--- src/rtl/t2mi_pps_pkg.sv ---
// rtl/t2mi_pps_pkg.sv - shared widths, lock-state encoding and subsecond scaling for the T2-MI sync path
package t2mi_pps_pkg;

    localparam int SEC_W    = 40;
    localparam int SUBSEC_W = 32;
    localparam int CYC_W    = 27;

    localparam logic [1:0] ST_UNLOCKED = 2'd0;
    localparam logic [1:0] ST_ACQUIRE  = 2'd1;
    localparam logic [1:0] ST_LOCKED   = 2'd2;
    localparam logic [1:0] ST_HOLDOVER = 2'd3;

    // Convert a 2^-32 s fraction into whole clock cycles into the second (floor)
    function automatic logic [CYC_W-1:0] subsec_to_cyc(input logic [SUBSEC_W-1:0] subsec,
                                                        input logic [31:0]         clk_freq_hz);
        return CYC_W'(({32'd0, subsec} * {32'd0, clk_freq_hz}) >> SUBSEC_W);
    endfunction

endpackage

--- src/rtl/t2mi_phase_check.sv ---
// rtl/t2mi_phase_check.sv - two-stage timestamp vs local-second phase comparison pipeline
module t2mi_phase_check
    import t2mi_pps_pkg::*;
#(
    parameter int unsigned CLK_FREQ_HZ   = 100_000_000,
    parameter int unsigned PHASE_TOL_CYC = 100
) (
    input  logic                clk,
    input  logic                rst,
    input  logic                in_valid,
    input  logic [SEC_W-1:0]    in_seconds,
    input  logic [SUBSEC_W-1:0] in_subseconds,
    input  logic                pps_tick,
    input  logic [CYC_W-1:0]    cyc_cnt,
    input  logic [SEC_W-1:0]    pred_sec,
    output logic                busy,
    output logic                out_valid,
    output logic                out_consistent,
    output logic [SEC_W-1:0]    out_seconds,
    output logic [CYC_W-1:0]    out_exp,
    output logic [CYC_W:0]      out_phase_err
);

    localparam logic [CYC_W:0] TOL  = (CYC_W+1)'(PHASE_TOL_CYC);
    localparam logic [31:0]    FREQ = 32'(CLK_FREQ_HZ);

    logic             s1_valid_q, s1_valid_d;
    logic [SEC_W-1:0] s1_sec_q, s1_sec_d, s1_pred_q, s1_pred_d;
    logic [CYC_W-1:0] s1_exp_q, s1_exp_d, s1_meas_q, s1_meas_d;
    logic             s2_valid_q, s2_valid_d, s2_cons_q, s2_cons_d;
    logic [SEC_W-1:0] s2_sec_q, s2_sec_d;
    logic [CYC_W-1:0] s2_exp_q, s2_exp_d;
    logic [CYC_W:0]   perr_q, perr_d, perr, perr_abs;

    // Stage 1: capture expected phase and local cycle count; a coincident tick means second boundary now
    always_comb begin
        s1_valid_d = in_valid;
        s1_sec_d   = s1_sec_q;
        s1_pred_d  = s1_pred_q;
        s1_exp_d   = s1_exp_q;
        s1_meas_d  = s1_meas_q;
        if (in_valid) begin
            s1_sec_d  = in_seconds;
            s1_pred_d = pps_tick ? pred_sec + SEC_W'(1) : pred_sec;
            s1_exp_d  = subsec_to_cyc(in_subseconds, FREQ);
            s1_meas_d = pps_tick ? '0 : cyc_cnt;
        end
    end

    // Stage 2: signed phase error and consistency verdict
    always_comb begin
        perr       = {1'b0, s1_exp_q} - {1'b0, s1_meas_q};
        perr_abs   = perr[CYC_W] ? ((CYC_W+1)'(0) - perr) : perr;
        s2_valid_d = s1_valid_q;
        s2_cons_d  = s2_cons_q;
        s2_sec_d   = s2_sec_q;
        s2_exp_d   = s2_exp_q;
        perr_d     = perr_q;
        if (s1_valid_q) begin
            s2_cons_d = (s1_sec_q == s1_pred_q) && (perr_abs <= TOL);
            s2_sec_d  = s1_sec_q;
            s2_exp_d  = s1_exp_q;
            perr_d    = perr;
        end
    end

    // Pipeline registers
    always_ff @(posedge clk) begin
        if (rst) begin
            s1_valid_q <= 1'b0;
            s1_sec_q   <= '0;
            s1_pred_q  <= '0;
            s1_exp_q   <= '0;
            s1_meas_q  <= '0;
            s2_valid_q <= 1'b0;
            s2_cons_q  <= 1'b0;
            s2_sec_q   <= '0;
            s2_exp_q   <= '0;
            perr_q     <= '0;
        end else begin
            s1_valid_q <= s1_valid_d;
            s1_sec_q   <= s1_sec_d;
            s1_pred_q  <= s1_pred_d;
            s1_exp_q   <= s1_exp_d;
            s1_meas_q  <= s1_meas_d;
            s2_valid_q <= s2_valid_d;
            s2_cons_q  <= s2_cons_d;
            s2_sec_q   <= s2_sec_d;
            s2_exp_q   <= s2_exp_d;
            perr_q     <= perr_d;
        end
    end

    assign busy           = s1_valid_q | s2_valid_q;
    assign out_valid      = s2_valid_q;
    assign out_consistent = s2_cons_q;
    assign out_seconds    = s2_sec_q;
    assign out_exp        = s2_exp_q;
    assign out_phase_err  = perr_q;

endmodule

--- src/rtl/t2mi_sync_controller.sv ---
// rtl/t2mi_sync_controller.sv - T2-MI lock FSM and PPS load handshake; optional PHASE_TRIM_EN adds trim loads in LOCKED
module t2mi_sync_controller
    import t2mi_pps_pkg::*;
#(
    parameter int unsigned CLK_FREQ_HZ    = 100_000_000,
    parameter int unsigned LOCK_COUNT     = 3,
    parameter int unsigned PHASE_TOL_CYC  = 100,
    parameter int unsigned MISS_LIMIT     = 3,
    parameter int unsigned TS_TIMEOUT_PPS = 2,
    parameter int unsigned HOLDOVER_LIMIT = 10
) (
    input  logic                clk_100mhz,
    input  logic                rst,
    input  logic                ts_valid,
    input  logic [SEC_W-1:0]    ts_seconds,
    input  logic [SUBSEC_W-1:0] ts_subseconds,
    input  logic                pps_tick,
    output logic                load_req,
    output logic [SEC_W-1:0]    load_seconds,
    output logic [CYC_W-1:0]    load_phase_cyc,
    input  logic                load_ack,
    output logic                sync_locked,
    output logic                holdover,
    output logic [1:0]          state,
    output logic [CYC_W:0]      phase_err,
    output logic [7:0]          err_count
);

    localparam logic [CYC_W:0] FREQ_CYC = (CYC_W+1)'(CLK_FREQ_HZ);
    localparam logic [7:0]     LOCK_N   = 8'(LOCK_COUNT);
    localparam logic [7:0]     MISS_N   = 8'(MISS_LIMIT);
    localparam logic [7:0]     TO_N     = 8'(TS_TIMEOUT_PPS);
    localparam logic [7:0]     HOLD_N   = 8'(HOLDOVER_LIMIT);

    logic [CYC_W-1:0] cyc_cnt_q, cyc_cnt_d;
    logic [SEC_W-1:0] pred_sec_q, pred_sec_d;
    logic [1:0]       state_q, state_d;
    logic [7:0]       good_q, good_d, miss_q, miss_d, to_cnt_q, to_cnt_d, err_q, err_d;
    logic             load_req_q, load_req_d;
    logic [SEC_W-1:0] load_sec_q, load_sec_d;
    logic [CYC_W-1:0] load_phase_q, load_phase_d;

    logic             chk_busy, chk_valid, chk_consistent;
    logic [SEC_W-1:0] chk_seconds;
    logic [CYC_W-1:0] chk_exp;
    logic [CYC_W:0]   chk_phase_err;
    logic             ts_accept, ts_drop, issue, reject, load_fire, timeout, wrap;
    logic [CYC_W:0]   phase_sum;
    logic [CYC_W-1:0] next_phase;
    logic [SEC_W-1:0] next_sec;
    logic [7:0]       to_next;
    logic [8:0]       err_sum;

    assign ts_accept = ts_valid && !chk_busy && !load_req_q;
    assign ts_drop   = ts_valid && !ts_accept;

    t2mi_phase_check #(
        .CLK_FREQ_HZ  (CLK_FREQ_HZ),
        .PHASE_TOL_CYC(PHASE_TOL_CYC)
    ) u_phase_check (
        .clk           (clk_100mhz),
        .rst           (rst),
        .in_valid      (ts_accept),
        .in_seconds    (ts_seconds),
        .in_subseconds (ts_subseconds),
        .pps_tick      (pps_tick),
        .cyc_cnt       (cyc_cnt_q),
        .pred_sec      (pred_sec_q),
        .busy          (chk_busy),
        .out_valid     (chk_valid),
        .out_consistent(chk_consistent),
        .out_seconds   (chk_seconds),
        .out_exp       (chk_exp),
        .out_phase_err (chk_phase_err)
    );

    // Load target: advance by the 3-cycle decision latency, rolling into the next second on wrap
    always_comb begin
        phase_sum  = {1'b0, chk_exp} + (CYC_W+1)'(3);
        wrap       = (phase_sum >= FREQ_CYC);
        next_phase = wrap ? CYC_W'(phase_sum - FREQ_CYC) : phase_sum[CYC_W-1:0];
        next_sec   = chk_seconds + SEC_W'(wrap);
    end

    // Lock FSM: a timestamp decision always takes precedence over a tick timeout
    always_comb begin
        state_d = state_q;
        good_d  = good_q;
        miss_d  = miss_q;
        issue   = 1'b0;
        reject  = 1'b0;
        to_next = (to_cnt_q == 8'hFF) ? to_cnt_q : to_cnt_q + 8'd1;
        timeout = pps_tick && (to_next >= ((state_q == ST_HOLDOVER) ? HOLD_N : TO_N));
        case (state_q)
            ST_UNLOCKED: begin
                if (chk_valid) begin
                    issue   = 1'b1;
                    state_d = ST_ACQUIRE;
                    good_d  = '0;
                end
            end
            ST_ACQUIRE: begin
                if (chk_valid) begin
                    if (chk_consistent) begin
                        good_d = good_q + 8'd1;
                        if (good_q + 8'd1 == LOCK_N) begin
                            state_d = ST_LOCKED;
                            miss_d  = '0;
                        end
                    end else begin
                        reject = 1'b1;
                        issue  = 1'b1;
                        good_d = '0;
                    end
                end else if (timeout) begin
                    state_d = ST_UNLOCKED;
                end
            end
            ST_LOCKED: begin
                if (chk_valid) begin
                    if (chk_consistent) begin
                        miss_d = '0;
`ifdef PHASE_TRIM_EN
                        if (chk_phase_err != '0) issue = 1'b1;
`endif
                    end else begin
                        reject = 1'b1;
                        if (miss_q + 8'd1 == MISS_N) begin
                            state_d = ST_UNLOCKED;
                            miss_d  = '0;
                        end else begin
                            miss_d = miss_q + 8'd1;
                        end
                    end
                end else if (timeout) begin
                    state_d = ST_HOLDOVER;
                end
            end
            default: begin
                if (chk_valid) begin
                    if (chk_consistent) begin
                        state_d = ST_LOCKED;
                        miss_d  = '0;
                    end else begin
                        issue   = 1'b1;
                        state_d = ST_ACQUIRE;
                        good_d  = '0;
                    end
                end else if (timeout) begin
                    state_d = ST_UNLOCKED;
                end
            end
        endcase
    end

    // Counters, predicted second, handshake and error tally
    always_comb begin
        load_fire = issue && !load_req_q;

        cyc_cnt_d = cyc_cnt_q;
        if (pps_tick) cyc_cnt_d = '0;
        else if (cyc_cnt_q != '1) cyc_cnt_d = cyc_cnt_q + CYC_W'(1);

        pred_sec_d = pred_sec_q;
        if (load_fire) pred_sec_d = next_sec;
        else if (pps_tick) pred_sec_d = pred_sec_q + SEC_W'(1);

        to_cnt_d = to_cnt_q;
        if (chk_valid || (state_d != state_q)) to_cnt_d = '0;
        else if (pps_tick) to_cnt_d = to_next;

        load_req_d   = load_req_q;
        load_sec_d   = load_sec_q;
        load_phase_d = load_phase_q;
        if (load_req_q && load_ack) load_req_d = 1'b0;
        if (load_fire) begin
            load_req_d   = 1'b1;
            load_sec_d   = next_sec;
            load_phase_d = next_phase;
        end

        err_sum = {1'b0, err_q} + {8'd0, ts_drop} + {8'd0, reject};
        err_d   = err_sum[8] ? 8'hFF : err_sum[7:0];
    end

    // State registers
    always_ff @(posedge clk_100mhz) begin
        if (rst) begin
            cyc_cnt_q    <= '0;
            pred_sec_q   <= '0;
            state_q      <= ST_UNLOCKED;
            good_q       <= '0;
            miss_q       <= '0;
            to_cnt_q     <= '0;
            err_q        <= '0;
            load_req_q   <= 1'b0;
            load_sec_q   <= '0;
            load_phase_q <= '0;
        end else begin
            cyc_cnt_q    <= cyc_cnt_d;
            pred_sec_q   <= pred_sec_d;
            state_q      <= state_d;
            good_q       <= good_d;
            miss_q       <= miss_d;
            to_cnt_q     <= to_cnt_d;
            err_q        <= err_d;
            load_req_q   <= load_req_d;
            load_sec_q   <= load_sec_d;
            load_phase_q <= load_phase_d;
        end
    end

    assign load_req       = load_req_q;
    assign load_seconds   = load_sec_q;
    assign load_phase_cyc = load_phase_q;
    assign state          = state_q;
    assign sync_locked    = (state_q == ST_LOCKED);
    assign holdover       = (state_q == ST_HOLDOVER);
    assign phase_err      = chk_phase_err;
    assign err_count      = err_q;

endmodule
--- config.mk ---
export PLATFORM = ihp-sg13g2
export DESIGN_NAME = t2mi_sync_controller
export DESIGN_NICKNAME = d
export VERILOG_FILES = /design/src/rtl/t2mi_pps_pkg.sv /design/src/rtl/t2mi_phase_check.sv /design/src/rtl/t2mi_sync_controller.sv
export SDC_FILE = /design/constraint.sdc
export NUM_CORES = 2
export LEC_CHECK = 0
export CORE_MARGIN = 30
export CORE_UTILIZATION = 40
export CTS_BUF_LIST = sg13g2_buf_4
export CTS_CLUSTER_DIAMETER = 150
export DETAILED_ROUTE_END_ITERATION = 12
export DONT_BUFFER_PORTS = 1
export SLEW_MARGIN = 20
export SYNTH_ARGS = -nofsm -noshare
export SYNTH_HDL_FRONTEND = slang
export SYNTH_HIERARCHICAL = 1
export SYNTH_SLANG_ARGS = --single-unit
--- constraint.sdc ---
create_clock -name clk_100mhz -period 4.6 [get_ports clk_100mhz]
set_input_delay 0.46 -clock clk_100mhz [delete_from_list [all_inputs] [get_ports clk_100mhz]]
set_output_delay 0.46 -clock clk_100mhz [all_outputs]
set_load 0.02 [all_outputs]
--- ihp-sg13g2_excerpts/config.mk ---
# Some lines of ihp-sg13g2/config.mk
# A value set with ?= is a default, which the design's own settings replace.
export DONT_USE_CELLS += \
sg13g2_lgcp_1 \
sg13g2_sighold \
sg13g2_slgcp_1 \
sg13g2_dfrbp_2
export MIN_ROUTING_LAYER    ?= Metal2
export MAX_ROUTING_LAYER    ?= Metal5
--- ihp-sg13g2_excerpts/tech.lef ---
# Some lines of ihp-sg13g2/lef/sg13g2_tech.lef
LAYER Metal2
  TYPE ROUTING ;
  DIRECTION VERTICAL ;
  PITCH 0.48 ;
  WIDTH 0.20 ;
END Metal2
LAYER Metal3
  TYPE ROUTING ;
  DIRECTION HORIZONTAL ;
  PITCH 0.42 ;
  WIDTH 0.20 ;
END Metal3
LAYER Metal4
  TYPE ROUTING ;
  DIRECTION VERTICAL ;
  PITCH 0.48 ;
  WIDTH 0.20 ;
END Metal4
LAYER Metal5
  TYPE ROUTING ;
  DIRECTION HORIZONTAL ;
  PITCH 0.42 ;
  WIDTH 0.20 ;
END Metal5
# Some lines of ihp-sg13g2/lef/sg13g2_stdcell.lef
SITE CoreSite
  CLASS CORE ;
  SIZE 0.48 BY 3.78 ;
END CoreSite
--- ihp-sg13g2_excerpts/setRC.tcl ---
# Some lines of ihp-sg13g2/setRC.tcl
# Resistance in kohm and capacitance in pF, per um of wire. Final timing uses extracted values instead.
set_layer_rc -layer Metal2 -resistance 2.53519E-03 -capacitance 1.69121E-04
set_layer_rc -layer Metal3 -resistance 1.54329E-03 -capacitance 1.82832E-04
set_layer_rc -layer Metal4 -resistance 6.31424E-04 -capacitance 1.66454E-04
set_layer_rc -layer Metal5 -resistance 6.84051E-04 -capacitance 8.57431E-05
set_wire_rc -signal -resistance 2.07259E-03 -capacitance 1.73072E-04
set_wire_rc -clock -resistance 2.48603E-03 -capacitance 1.44812E-04
--- ihp-sg13g2_excerpts/cells.lib ---
/* Parts of the Liberty data used for synthesis and timing (excerpt, values as in the source). It
   holds, for a selection of cell families, the type with the most instances after synthesis. Some
   cells of the worst setup path after layout are included. Delay tables are given for some arcs of
   that path, cut to the rows and columns near its slews and loads. Where several tables fit an
   arc's edges, the slowest sets its delay; tables that set no delay on this path are left out.
   Other cells, attributes and tables are omitted. */
/* ihp-sg13g2/lib/sg13g2_stdcell_typ_1p20V_25C.lib */
library (sg13g2_stdcell_typ_1p20V_25C) {
  delay_model : table_lookup;
  capacitive_load_unit (1,pf);
  leakage_power_unit : "1pW";
  time_unit : "1ns";
  voltage_unit : "1V";
  nom_temperature : 25;
  nom_voltage : 1.2;
  operating_conditions (sg13g2_stdcell_typ_1p20V_25C) {
    process : 1;
    temperature : 25;
    voltage : 1.2;
  }
  lu_table_template (TIMING_DELAY_7x7ds1) {
    variable_1 : input_net_transition;
    variable_2 : total_output_net_capacitance;
  }
  cell (sg13g2_a21oi_1) {
    area : 9.072;
    cell_leakage_power : 114.477;
    pin (Y) {
      direction : "output";
      function : "!((A1*A2)+B1)";
    }
    pin (A1) {
      direction : "input";
      capacitance : 0.00301392;
      rise_capacitance : 0.00298592;
      fall_capacitance : 0.00304192;
    }
    pin (A2) {
      direction : "input";
      capacitance : 0.00304949;
      rise_capacitance : 0.00309582;
      fall_capacitance : 0.00300316;
    }
    pin (B1) {
      direction : "input";
      capacitance : 0.00287829;
      rise_capacitance : 0.0029488;
      fall_capacitance : 0.00280779;
    }
  }
  cell (sg13g2_and4_1) {
    area : 14.5152;
    pin (X) {
      direction : "output";
      function : "(A*B*C*D)";
      timing () {
        related_pin : "C";
        timing_sense : positive_unate;
        timing_type : combinational;
        cell_rise (TIMING_DELAY_7x7ds1) {
          index_1 ("0.0186, 0.0966, 0.174, 0.3294");
          index_2 ("0.001, 0.0234, 0.039");
          values ( \
            "0.135677, 0.218892, 0.264012", \
            "0.163985, 0.247489, 0.292928", \
            "0.185561, 0.270213, 0.315775", \
            "0.219531, 0.307341, 0.353256" \
          );
        }
      }
    }
    pin (A) {
      direction : "input";
      capacitance : 0.00236977;
      rise_capacitance : 0.0023564;
      fall_capacitance : 0.00238314;
    }
    pin (B) {
      direction : "input";
      capacitance : 0.00249579;
      rise_capacitance : 0.00253026;
      fall_capacitance : 0.00246131;
    }
    pin (C) {
      direction : "input";
      capacitance : 0.00249119;
      rise_capacitance : 0.00253497;
      fall_capacitance : 0.00244741;
    }
    pin (D) {
      direction : "input";
      capacitance : 0.00249915;
      rise_capacitance : 0.00255237;
      fall_capacitance : 0.00244592;
    }
  }
  cell (sg13g2_dfrbpq_1) {
    area : 48.9888;
    pin (Q) {
      direction : "output";
      function : "IQ";
      timing () {
        related_pin : "CLK";
        timing_sense : non_unate;
        timing_type : rising_edge;
        cell_rise (TIMING_DELAY_7x7ds1) {
          index_1 ("0.0186, 0.0966");
          index_2 ("0.0234, 0.039, 0.0648, 0.108");
          values ( \
            "0.221556, 0.264872, 0.336742, 0.456284", \
            "0.259702, 0.303134, 0.374646, 0.494267" \
          );
        }
      }
    }
    pin (CLK) {
      direction : "input";
      capacitance : 0.00276968;
      rise_capacitance : 0.00296935;
      fall_capacitance : 0.00253673;
    }
    pin (D) {
      direction : "input";
      capacitance : 0.00141962;
      rise_capacitance : 0.00140953;
      fall_capacitance : 0.00142972;
    }
    pin (RESET_B) {
      direction : "input";
      capacitance : 0.00508666;
      rise_capacitance : 0.00509659;
      fall_capacitance : 0.00507838;
    }
    ff (IQ,IQN) {
      clear : "RESET_B'";
      clocked_on : "CLK";
      next_state : "D";
    }
  }
  cell (sg13g2_nand2_1) {
    area : 7.2576;
    cell_leakage_power : 81.2456;
    pin (Y) {
      direction : "output";
      function : "!(A*B)";
    }
    pin (A) {
      direction : "input";
      capacitance : 0.00288593;
      rise_capacitance : 0.00292764;
      fall_capacitance : 0.00284422;
    }
    pin (B) {
      direction : "input";
      capacitance : 0.00297812;
      rise_capacitance : 0.00309603;
      fall_capacitance : 0.0028602;
    }
  }
  cell (sg13g2_nand3_1) {
    area : 9.072;
    pin (Y) {
      direction : "output";
      function : "!(A*B*C)";
      timing () {
        related_pin : "B";
        timing_sense : negative_unate;
        timing_type : combinational;
        cell_fall (TIMING_DELAY_7x7ds1) {
          index_1 ("0.0186, 0.0966, 0.174");
          index_2 ("0.001, 0.0234");
          values ( \
            "0.0533148, 0.188643", \
            "0.0793009, 0.223065", \
            "0.0964369, 0.254611" \
          );
        }
      }
    }
    pin (A) {
      direction : "input";
      capacitance : 0.00287977;
      rise_capacitance : 0.00291574;
      fall_capacitance : 0.0028438;
    }
    pin (B) {
      direction : "input";
      capacitance : 0.00300949;
      rise_capacitance : 0.00311491;
      fall_capacitance : 0.00290407;
    }
    pin (C) {
      direction : "input";
      capacitance : 0.00297917;
      rise_capacitance : 0.00310025;
      fall_capacitance : 0.00285809;
    }
  }
  cell (sg13g2_nor2_1) {
    area : 7.2576;
    cell_leakage_power : 82.9235;
    pin (Y) {
      direction : "output";
      function : "!(A+B)";
    }
    pin (A) {
      direction : "input";
      capacitance : 0.00304068;
      rise_capacitance : 0.00301218;
      fall_capacitance : 0.00306918;
    }
    pin (B) {
      direction : "input";
      capacitance : 0.00291906;
      rise_capacitance : 0.00299277;
      fall_capacitance : 0.00284534;
    }
  }
  cell (sg13g2_nor2_2) {
    area : 10.8864;
    pin (Y) {
      direction : "output";
      function : "!(A+B)";
      timing () {
        related_pin : "B";
        timing_sense : negative_unate;
        timing_type : combinational;
        cell_rise (TIMING_DELAY_7x7ds1) {
          index_1 ("0.0966, 0.174, 0.3294");
          index_2 ("0.001, 0.0234");
          values ( \
            "0.0515849, 0.133242", \
            "0.062146, 0.161613", \
            "0.0767924, 0.204997" \
          );
        }
      }
    }
    pin (A) {
      direction : "input";
      capacitance : 0.00580332;
      rise_capacitance : 0.0057576;
      fall_capacitance : 0.00584904;
    }
    pin (B) {
      direction : "input";
      capacitance : 0.00560432;
      rise_capacitance : 0.00575112;
      fall_capacitance : 0.00545751;
    }
  }
  cell (sg13g2_o21ai_1) {
    area : 9.072;
    pin (Y) {
      direction : "output";
      function : "!((A1+A2)*B1)";
      timing () {
        related_pin : "B1";
        timing_sense : negative_unate;
        timing_type : combinational;
        when : "(!A1 * A2)";
        cell_fall (TIMING_DELAY_7x7ds1) {
          index_1 ("0.0186, 0.0966");
          index_2 ("0.001, 0.0234");
          values ( \
            "0.0305325, 0.125421", \
            "0.0513187, 0.164905" \
          );
        }
      }
    }
    pin (A1) {
      direction : "input";
      capacitance : 0.00337155;
      rise_capacitance : 0.00346418;
      fall_capacitance : 0.00327892;
    }
    pin (A2) {
      direction : "input";
      capacitance : 0.0033406;
      rise_capacitance : 0.00352754;
      fall_capacitance : 0.00315366;
    }
    pin (B1) {
      direction : "input";
      capacitance : 0.00320963;
      rise_capacitance : 0.00329962;
      fall_capacitance : 0.00311964;
    }
  }
  cell (sg13g2_xnor2_1) {
    area : 14.5152;
    cell_leakage_power : 194.767;
    pin (Y) {
      direction : "output";
      function : "!(A^B)";
    }
    pin (A) {
      direction : "input";
      capacitance : 0.00562179;
      rise_capacitance : 0.00565498;
      fall_capacitance : 0.0055886;
    }
    pin (B) {
      direction : "input";
      capacitance : 0.00508831;
      rise_capacitance : 0.00510961;
      fall_capacitance : 0.00506701;
    }
  }
  cell (sg13g2_xor2_1) {
    area : 14.5152;
    pin (X) {
      direction : "output";
      function : "(A^B)";
      timing () {
        related_pin : "B";
        timing_sense : positive_unate;
        timing_type : combinational;
        when : "!A";
        cell_fall (TIMING_DELAY_7x7ds1) {
          index_1 ("0.0186, 0.0966, 0.174");
          index_2 ("0.001, 0.0234");
          values ( \
            "0.0809645, 0.141876", \
            "0.112178, 0.174534", \
            "0.133433, 0.197358" \
          );
        }
      }
    }
    pin (A) {
      direction : "input";
      capacitance : 0.00574527;
      rise_capacitance : 0.00581365;
      fall_capacitance : 0.00567688;
    }
    pin (B) {
      direction : "input";
      capacitance : 0.00513561;
      rise_capacitance : 0.00521677;
      fall_capacitance : 0.00505445;
    }
  }
}
# ---- The excerpt's cells in the synthesized netlist
# lib_cell count area_um2
set synth_cell_usage {}
lappend synth_cell_usage {nand2_1 721 5232.7}
lappend synth_cell_usage {nor2_1 691 5015.0}
lappend synth_cell_usage {xnor2_1 619 8984.9}
lappend synth_cell_usage {a21oi_1 547 4962.4}
lappend synth_cell_usage {o21ai_1 506 4590.4}
lappend synth_cell_usage {dfrbpq_1 401 19644.5}
lappend synth_cell_usage {xor2_1 232 3367.5}
lappend synth_cell_usage {nand3_1 187 1696.5}
lappend synth_cell_usage {and4_1 29 420.9}
lappend synth_cell_usage {nor2_2 13 141.5}
lappend synth_cell_usage {{other types (34)} 1967 20277.0}
lappend synth_cell_usage {{all cells} 5913 74333.4}

# ---- Cell delays on the worst setup path of the routed design
# Extracted parasitics: loads include the wires, and delays are computed at the effective capacitance, not at the whole load.
dict set report layout_path_start {
  kind {register to register}
  launch_clock_arrival_ns 0.4694
}
# lib_cell arc edges input_wire_delay_ns input_slew_ns fanout load_pF arc_delay_ns out_arrival_ns
set layout_arcs {}
lappend layout_arcs {dfrbpq_1 CLK->Q rise->rise 0.0000 0.0574 6 0.0406 0.2878 0.7571}
lappend layout_arcs {and4_1 C->X rise->rise 0.0010 0.1696 4 0.0214 0.2612 1.0193}
lappend layout_arcs {nand4_1 D->Y rise->fall 0.0003 0.1111 2 0.0134 0.2133 1.2330}
lappend layout_arcs {nor2_2 B->Y fall->rise 0.0002 0.1925 4 0.0177 0.1403 1.3734}
lappend layout_arcs {and4_1 D->X rise->rise 0.0002 0.1173 4 0.0176 0.2351 1.6086}
lappend layout_arcs {and4_1 D->X rise->rise 0.0002 0.0957 4 0.0232 0.2495 1.8583}
lappend layout_arcs {and4_1 D->X rise->rise 0.0004 0.1145 3 0.0200 0.2432 2.1019}
lappend layout_arcs {nand3_1 C->Y rise->fall 0.0002 0.1062 2 0.0139 0.1669 2.2689}
lappend layout_arcs {nor2_2 B->Y fall->rise 0.0002 0.1569 4 0.0184 0.1340 2.4031}
lappend layout_arcs {and4_1 D->X rise->rise 0.0002 0.1134 3 0.0176 0.2339 2.6373}
lappend layout_arcs {nand3_1 C->Y rise->fall 0.0002 0.0958 2 0.0133 0.1601 2.7975}
lappend layout_arcs {nor2_2 B->Y fall->rise 0.0001 0.1484 3 0.0148 0.1163 2.9139}
lappend layout_arcs {nand3_1 C->Y rise->fall 0.0001 0.0965 2 0.0145 0.1679 3.0819}
lappend layout_arcs {nor2_2 B->Y fall->rise 0.0001 0.1635 3 0.0184 0.1361 3.2180}
lappend layout_arcs {nand3_1 C->Y rise->fall 0.0003 0.1148 2 0.0160 0.1826 3.4009}
lappend layout_arcs {nor2_2 B->Y fall->rise 0.0003 0.1689 2 0.0096 0.0994 3.5006}
lappend layout_arcs {and2_1 B->X rise->rise 0.0000 0.0795 4 0.0182 0.1481 3.6487}
lappend layout_arcs {nand3_1 B->Y rise->fall 0.0002 0.0856 2 0.0138 0.1572 3.8060}
lappend layout_arcs {nor2_2 B->Y fall->rise 0.0001 0.1428 4 0.0189 0.1314 3.9375}
lappend layout_arcs {nand4_1 D->Y rise->fall 0.0002 0.1122 1 0.0055 0.1490 4.0868}
lappend layout_arcs {xor2_1 B->X fall->fall 0.0000 0.1160 1 0.0042 0.1266 4.2134}
lappend layout_arcs {nand2_1 B->Y fall->rise 0.0000 0.0610 1 0.0037 0.0493 4.2627}
lappend layout_arcs {o21ai_1 B1->Y rise->fall 0.0000 0.0584 1 0.0090 0.0785 4.3412}
lappend layout_arcs {nor2_2 B->Y fall->rise 0.0001 0.1584 1 0.0018 0.0636 4.4050}
dict set report layout_capture {
  t_arrival_ns 4.4050
  required_time_ns 4.9410
  setup_slack_ns 0.5361
}

==> results.py <==
metrics = {
    "die": {
        "fp.dieH_um": 491.1,
        "dieArea_um2": 241200,
        "pin_count": 185,
        "core_um2": 183900,
        "initial_core_util_pct": 40.42,
        "nWellTaps": 0,
        "die_width_um": 491.1,
        "row_count": 113,
    },
    "sta": {
        "skew_ns": 0.03682,
        "timing.final.crit_share_pct": 88.35,
        "report.final.setup_viol": 0,
        "slew_headroom_pct": 68.71,
        "tns_ns": 0,
        "fmax_mhz": 246.1,
        "hold_ws_ns": 0.09117,
        "slew_viol_final": 0,
        "rsz0062_at_grt": "no",
        "tightestPinTransition_ns": 0.7846,
        "hold_viol_final": 0,
        "fin_crit_ns": 4.064,
        "drv_fanout": 0,
    },
    "routing": {
        "dr.first_iter.drc_count": 2510,
        "ant_nets": 0,
        "routedWlPerCell_um": 28.83,
        "dr.pass1.iters": 5,
        "avgViaCountPerCell": 6.529,
        "drt-metal2-wl_um": 85430,
        "wl_um": 173000,
        "drc": 0,
        "dr_total_vias": 39180,
        "dr_wl_metal4_um": 8731,
        "dr_wl_metal3_um": 78810,
    },
    "power_and_ir_drop": {
        "power.leakage_nw": 7084,
        "power.share.clock_pct": 7.1,
        "peakVddDrop_uv": 36570,
        "p_sw_w": 0.008711,
        "power.total_w": 0.01875,
        "p_seq_share_pct": 27.5,
        "p_per_area_nw_per_um2": 253.7,
        "swShare_pct": 46.46,
        "power.combinational.fraction_pct": 65.3,
        "intPower_w": 0.01003,
    },
    "synthesis": {
        "synth_ff_type": "dfrbpq_1",
        "ys_ff_latch": 401,
        "syn_avg_cell_area_um2": 12.57,
        "syn_area_um2": 74340,
        "synth_area_leaders": "dfrbpq_1, xnor2_1, nand2_1, nor2_1, a21oi_1",
        "ys_warn_count": 4,
        "ys_seq_area_share_pct": 26.43,
        "syn_inst": 5913,
        "synth_cell_types": 44,
        "yosys.area.top_type_share_pct": 26.43,
        "synth_top_area_cell": "dfrbpq_1",
    },
    "placement": {
        "dp.final_hpwl_um": 138800,
        "portBuffers": 0,
        "dp.cells": 5934,
        "gp_congestion": 0.5253,
    },
    "grt": {
        "grt_pass1_vias": 37300,
        "antenna_found_initial": 0,
        "grt_max_degree": 287,
        "grt.total_usage_pct": 8.906,
        "grt-ovfl-total": 0,
        "grt_pass1_wl_um": 259600,
    },
    "clock_tree": {
        "cts_setup_buffers": 0,
        "clockBufferDepth": 3,
        "cts-htree-levels": 3,
        "clk_latency_ns": 0.48,
        "cts.sinks": 401,
        "clock-root-buffer": "buf_4",
        "cts_tree": "built",
        "cts-buffers-inserted": 60,
        "cts_hold_buf": 0,
        "path_clk_slew_ns": 0.06,
        "ctsResizeCount": 0,
    },
    "worst_hold_path": {
        "hold_path_class": "in2reg",
    },
    "status": {
        "status": "completed",
    },
    "critical_path": {
        "crit_type": "reg2reg",
        "cp_data_required_time_ns": 4.94,
        "crit_fanout": 6,
        "endpoint_kind": "flop",
        "critical_path_arrival_ns": 4.40,
        "worstSetupStartpointType": "flop",
    },
    "layout": {
        "post_route_cells_drive_above_1_share_pct": 2.033,
        "area_growth_pct": -0.5931,
        "nets": 6073,
        "n_antenna_cell": 0,
        "filler_cell_count": 11820,
        "fin_cells": 6001,
    },
    "run": {
        "drv_cap": 0,
    },
}
[metal layers]
layer / part of all wire, % / up-vias / GRT usage, %
Metal3: 46 / 1261 / 14.68
Metal2: 49 / 18120 / 21.22
Metal1: - / 19790 / -
Metal4: 5.0 / 14 / 0.3453
Metal5: 0.029 / - / 0
[cells in the mapped netlist, drive strengths merged, types with 25 or more instances]
cell type / number
or2: 69
nand3: 187
nor3: 153
inv: 163
mux2: 72
a221oi: 74
and2: 153
o21ai: 506
and3: 54
nor2: 704
or3: 25
a22oi: 115
nand3b: 31
xor2: 232
nand4: 80
nor4: 49
nor2b: 122
a21o: 98
a21oi: 560
xnor2: 619
buf: 569
nand2: 724
dfrbpq: 401
nand2b: 114
and4: 29
[worst paths after layout]
kind                                  endpoint                         start  cells after the start  slack, ns
setup / recovery   u_phase_check/s1_pred_q[39]                 pred_sec_q[1]                     23       0.54
hold / removal                    err_count[2]                           rst                      1       0.09
setup reg to reg   u_phase_check/s1_pred_q[39]                 pred_sec_q[1]                     23       0.54
hold reg to reg   u_phase_check/out_seconds[2]  u_phase_check/out_seconds[2]                      2       0.32
[cells in the final DEF, fill, tap and decap left out, types with 54 or more instances in the layout]
| master | n |
|---|---|
| nor2b_1 | 120 |
| nand2b_1 | 113 |
| inv_1 | 159 |
| a21oi_1 | 547 |
| a221oi_1 | 74 |
| and2_1 | 153 |
| xnor2_1 | 619 |
| buf_4 | 65 |
| a21o_1 | 98 |
| and3_1 | 54 |
| o21ai_1 | 506 |
| nand2_1 | 721 |
| or2_1 | 68 |
| xor2_1 | 232 |
| nor3_1 | 148 |
| nor2_1 | 691 |
| nand4_1 | 80 |
| nand3_1 | 187 |
| dfrbpq_1 | 401 |
| tiehi | 401 |
| a22oi_1 | 115 |
| buf_1 | 192 |
| mux2_1 | 67 |
[power by group through the flow]
stage                     Sequential [W]  Combinational [W]  Clock (W)
after floorplan                  0.00512            0.00995          0
after global placement           0.00524             0.0120          0
after detailed placement         0.00525             0.0121          0
after CTS                        0.00517             0.0121    0.00136
after global routing             0.00518             0.0135    0.00149
final                            0.00516             0.0122    0.00134
[critical path, stage by stage, from the launching register on]
cell	delay [ns]
dfrbpq_1	0.29
and4_1	0.26
nand4_1	0.21
nor2_2	0.14
and4_1	0.24
and4_1	0.25
and4_1	0.24
nand3_1	0.17
nor2_2	0.13
and4_1	0.23
nand3_1	0.16
nor2_2	0.12
nand3_1	0.17
nor2_2	0.14
nand3_1	0.18
nor2_2	0.10
and2_1	0.15
nand3_1	0.16
nor2_2	0.13
nand4_1	0.15
xor2_1	0.13
nand2_1	0.05
o21ai_1	0.08
nor2_2	0.06
[state kept, by name (all words and copies together) (netlist names), 28 cells and up]
signal                       count
load_seconds                    40
pred_sec_q                      40
u_phase_check/out_phase_err     28
u_phase_check/out_seconds       40
u_phase_check/s1_pred_q         40
u_phase_check/s1_sec_q          40
[logic make-up (layout without fill, tap and decap cells)]
kind of cell	after synthesis	count (layout)	synth area share, %
mux	72	72	1.770
buf+inv	733	422	8.870
xor+xnor	851	851	16.62
compound gates	1353	1353	17.90
flops	401	401	26.43
simple gates	2501	2501	28.39
other cells	2	401	0.01953
[area by class of cell]
class / instances / area (um2) / share of cell area (%)
Sequential cell: 401 / 19640 / 26.58
Inverter: 163 / 896.3 / 1.213
Multi-Input combinational cell: 4777 / 48090 / 65.07
Tie cell: 401 / 2910 / 3.938
Clock buffer: 65 / 943.5 / 1.277
Timing Repair Buffer: 192 / 1393 / 1.886
Clock inverter: 2 / 23.59 / 0.03192
[metrics by stage]
| stage | cell area, um2 | worst slack (ns) | util, % |
|---|---|---|---|
| floorplan | 77230 | 0.7331 | - |
| global placement | 72930 | 0.1519 | 39.66 |
| detailed placement | 72930 | 0.04000 | 39.66 |
| CTS | 73900 | 0.5481 | 40.18 |
| global route | 73900 | 0.1893 | 40.18 |
| finish | 73900 | 0.5361 | 40.18 |
Note: power is estimated with default switching activity, not from simulation.
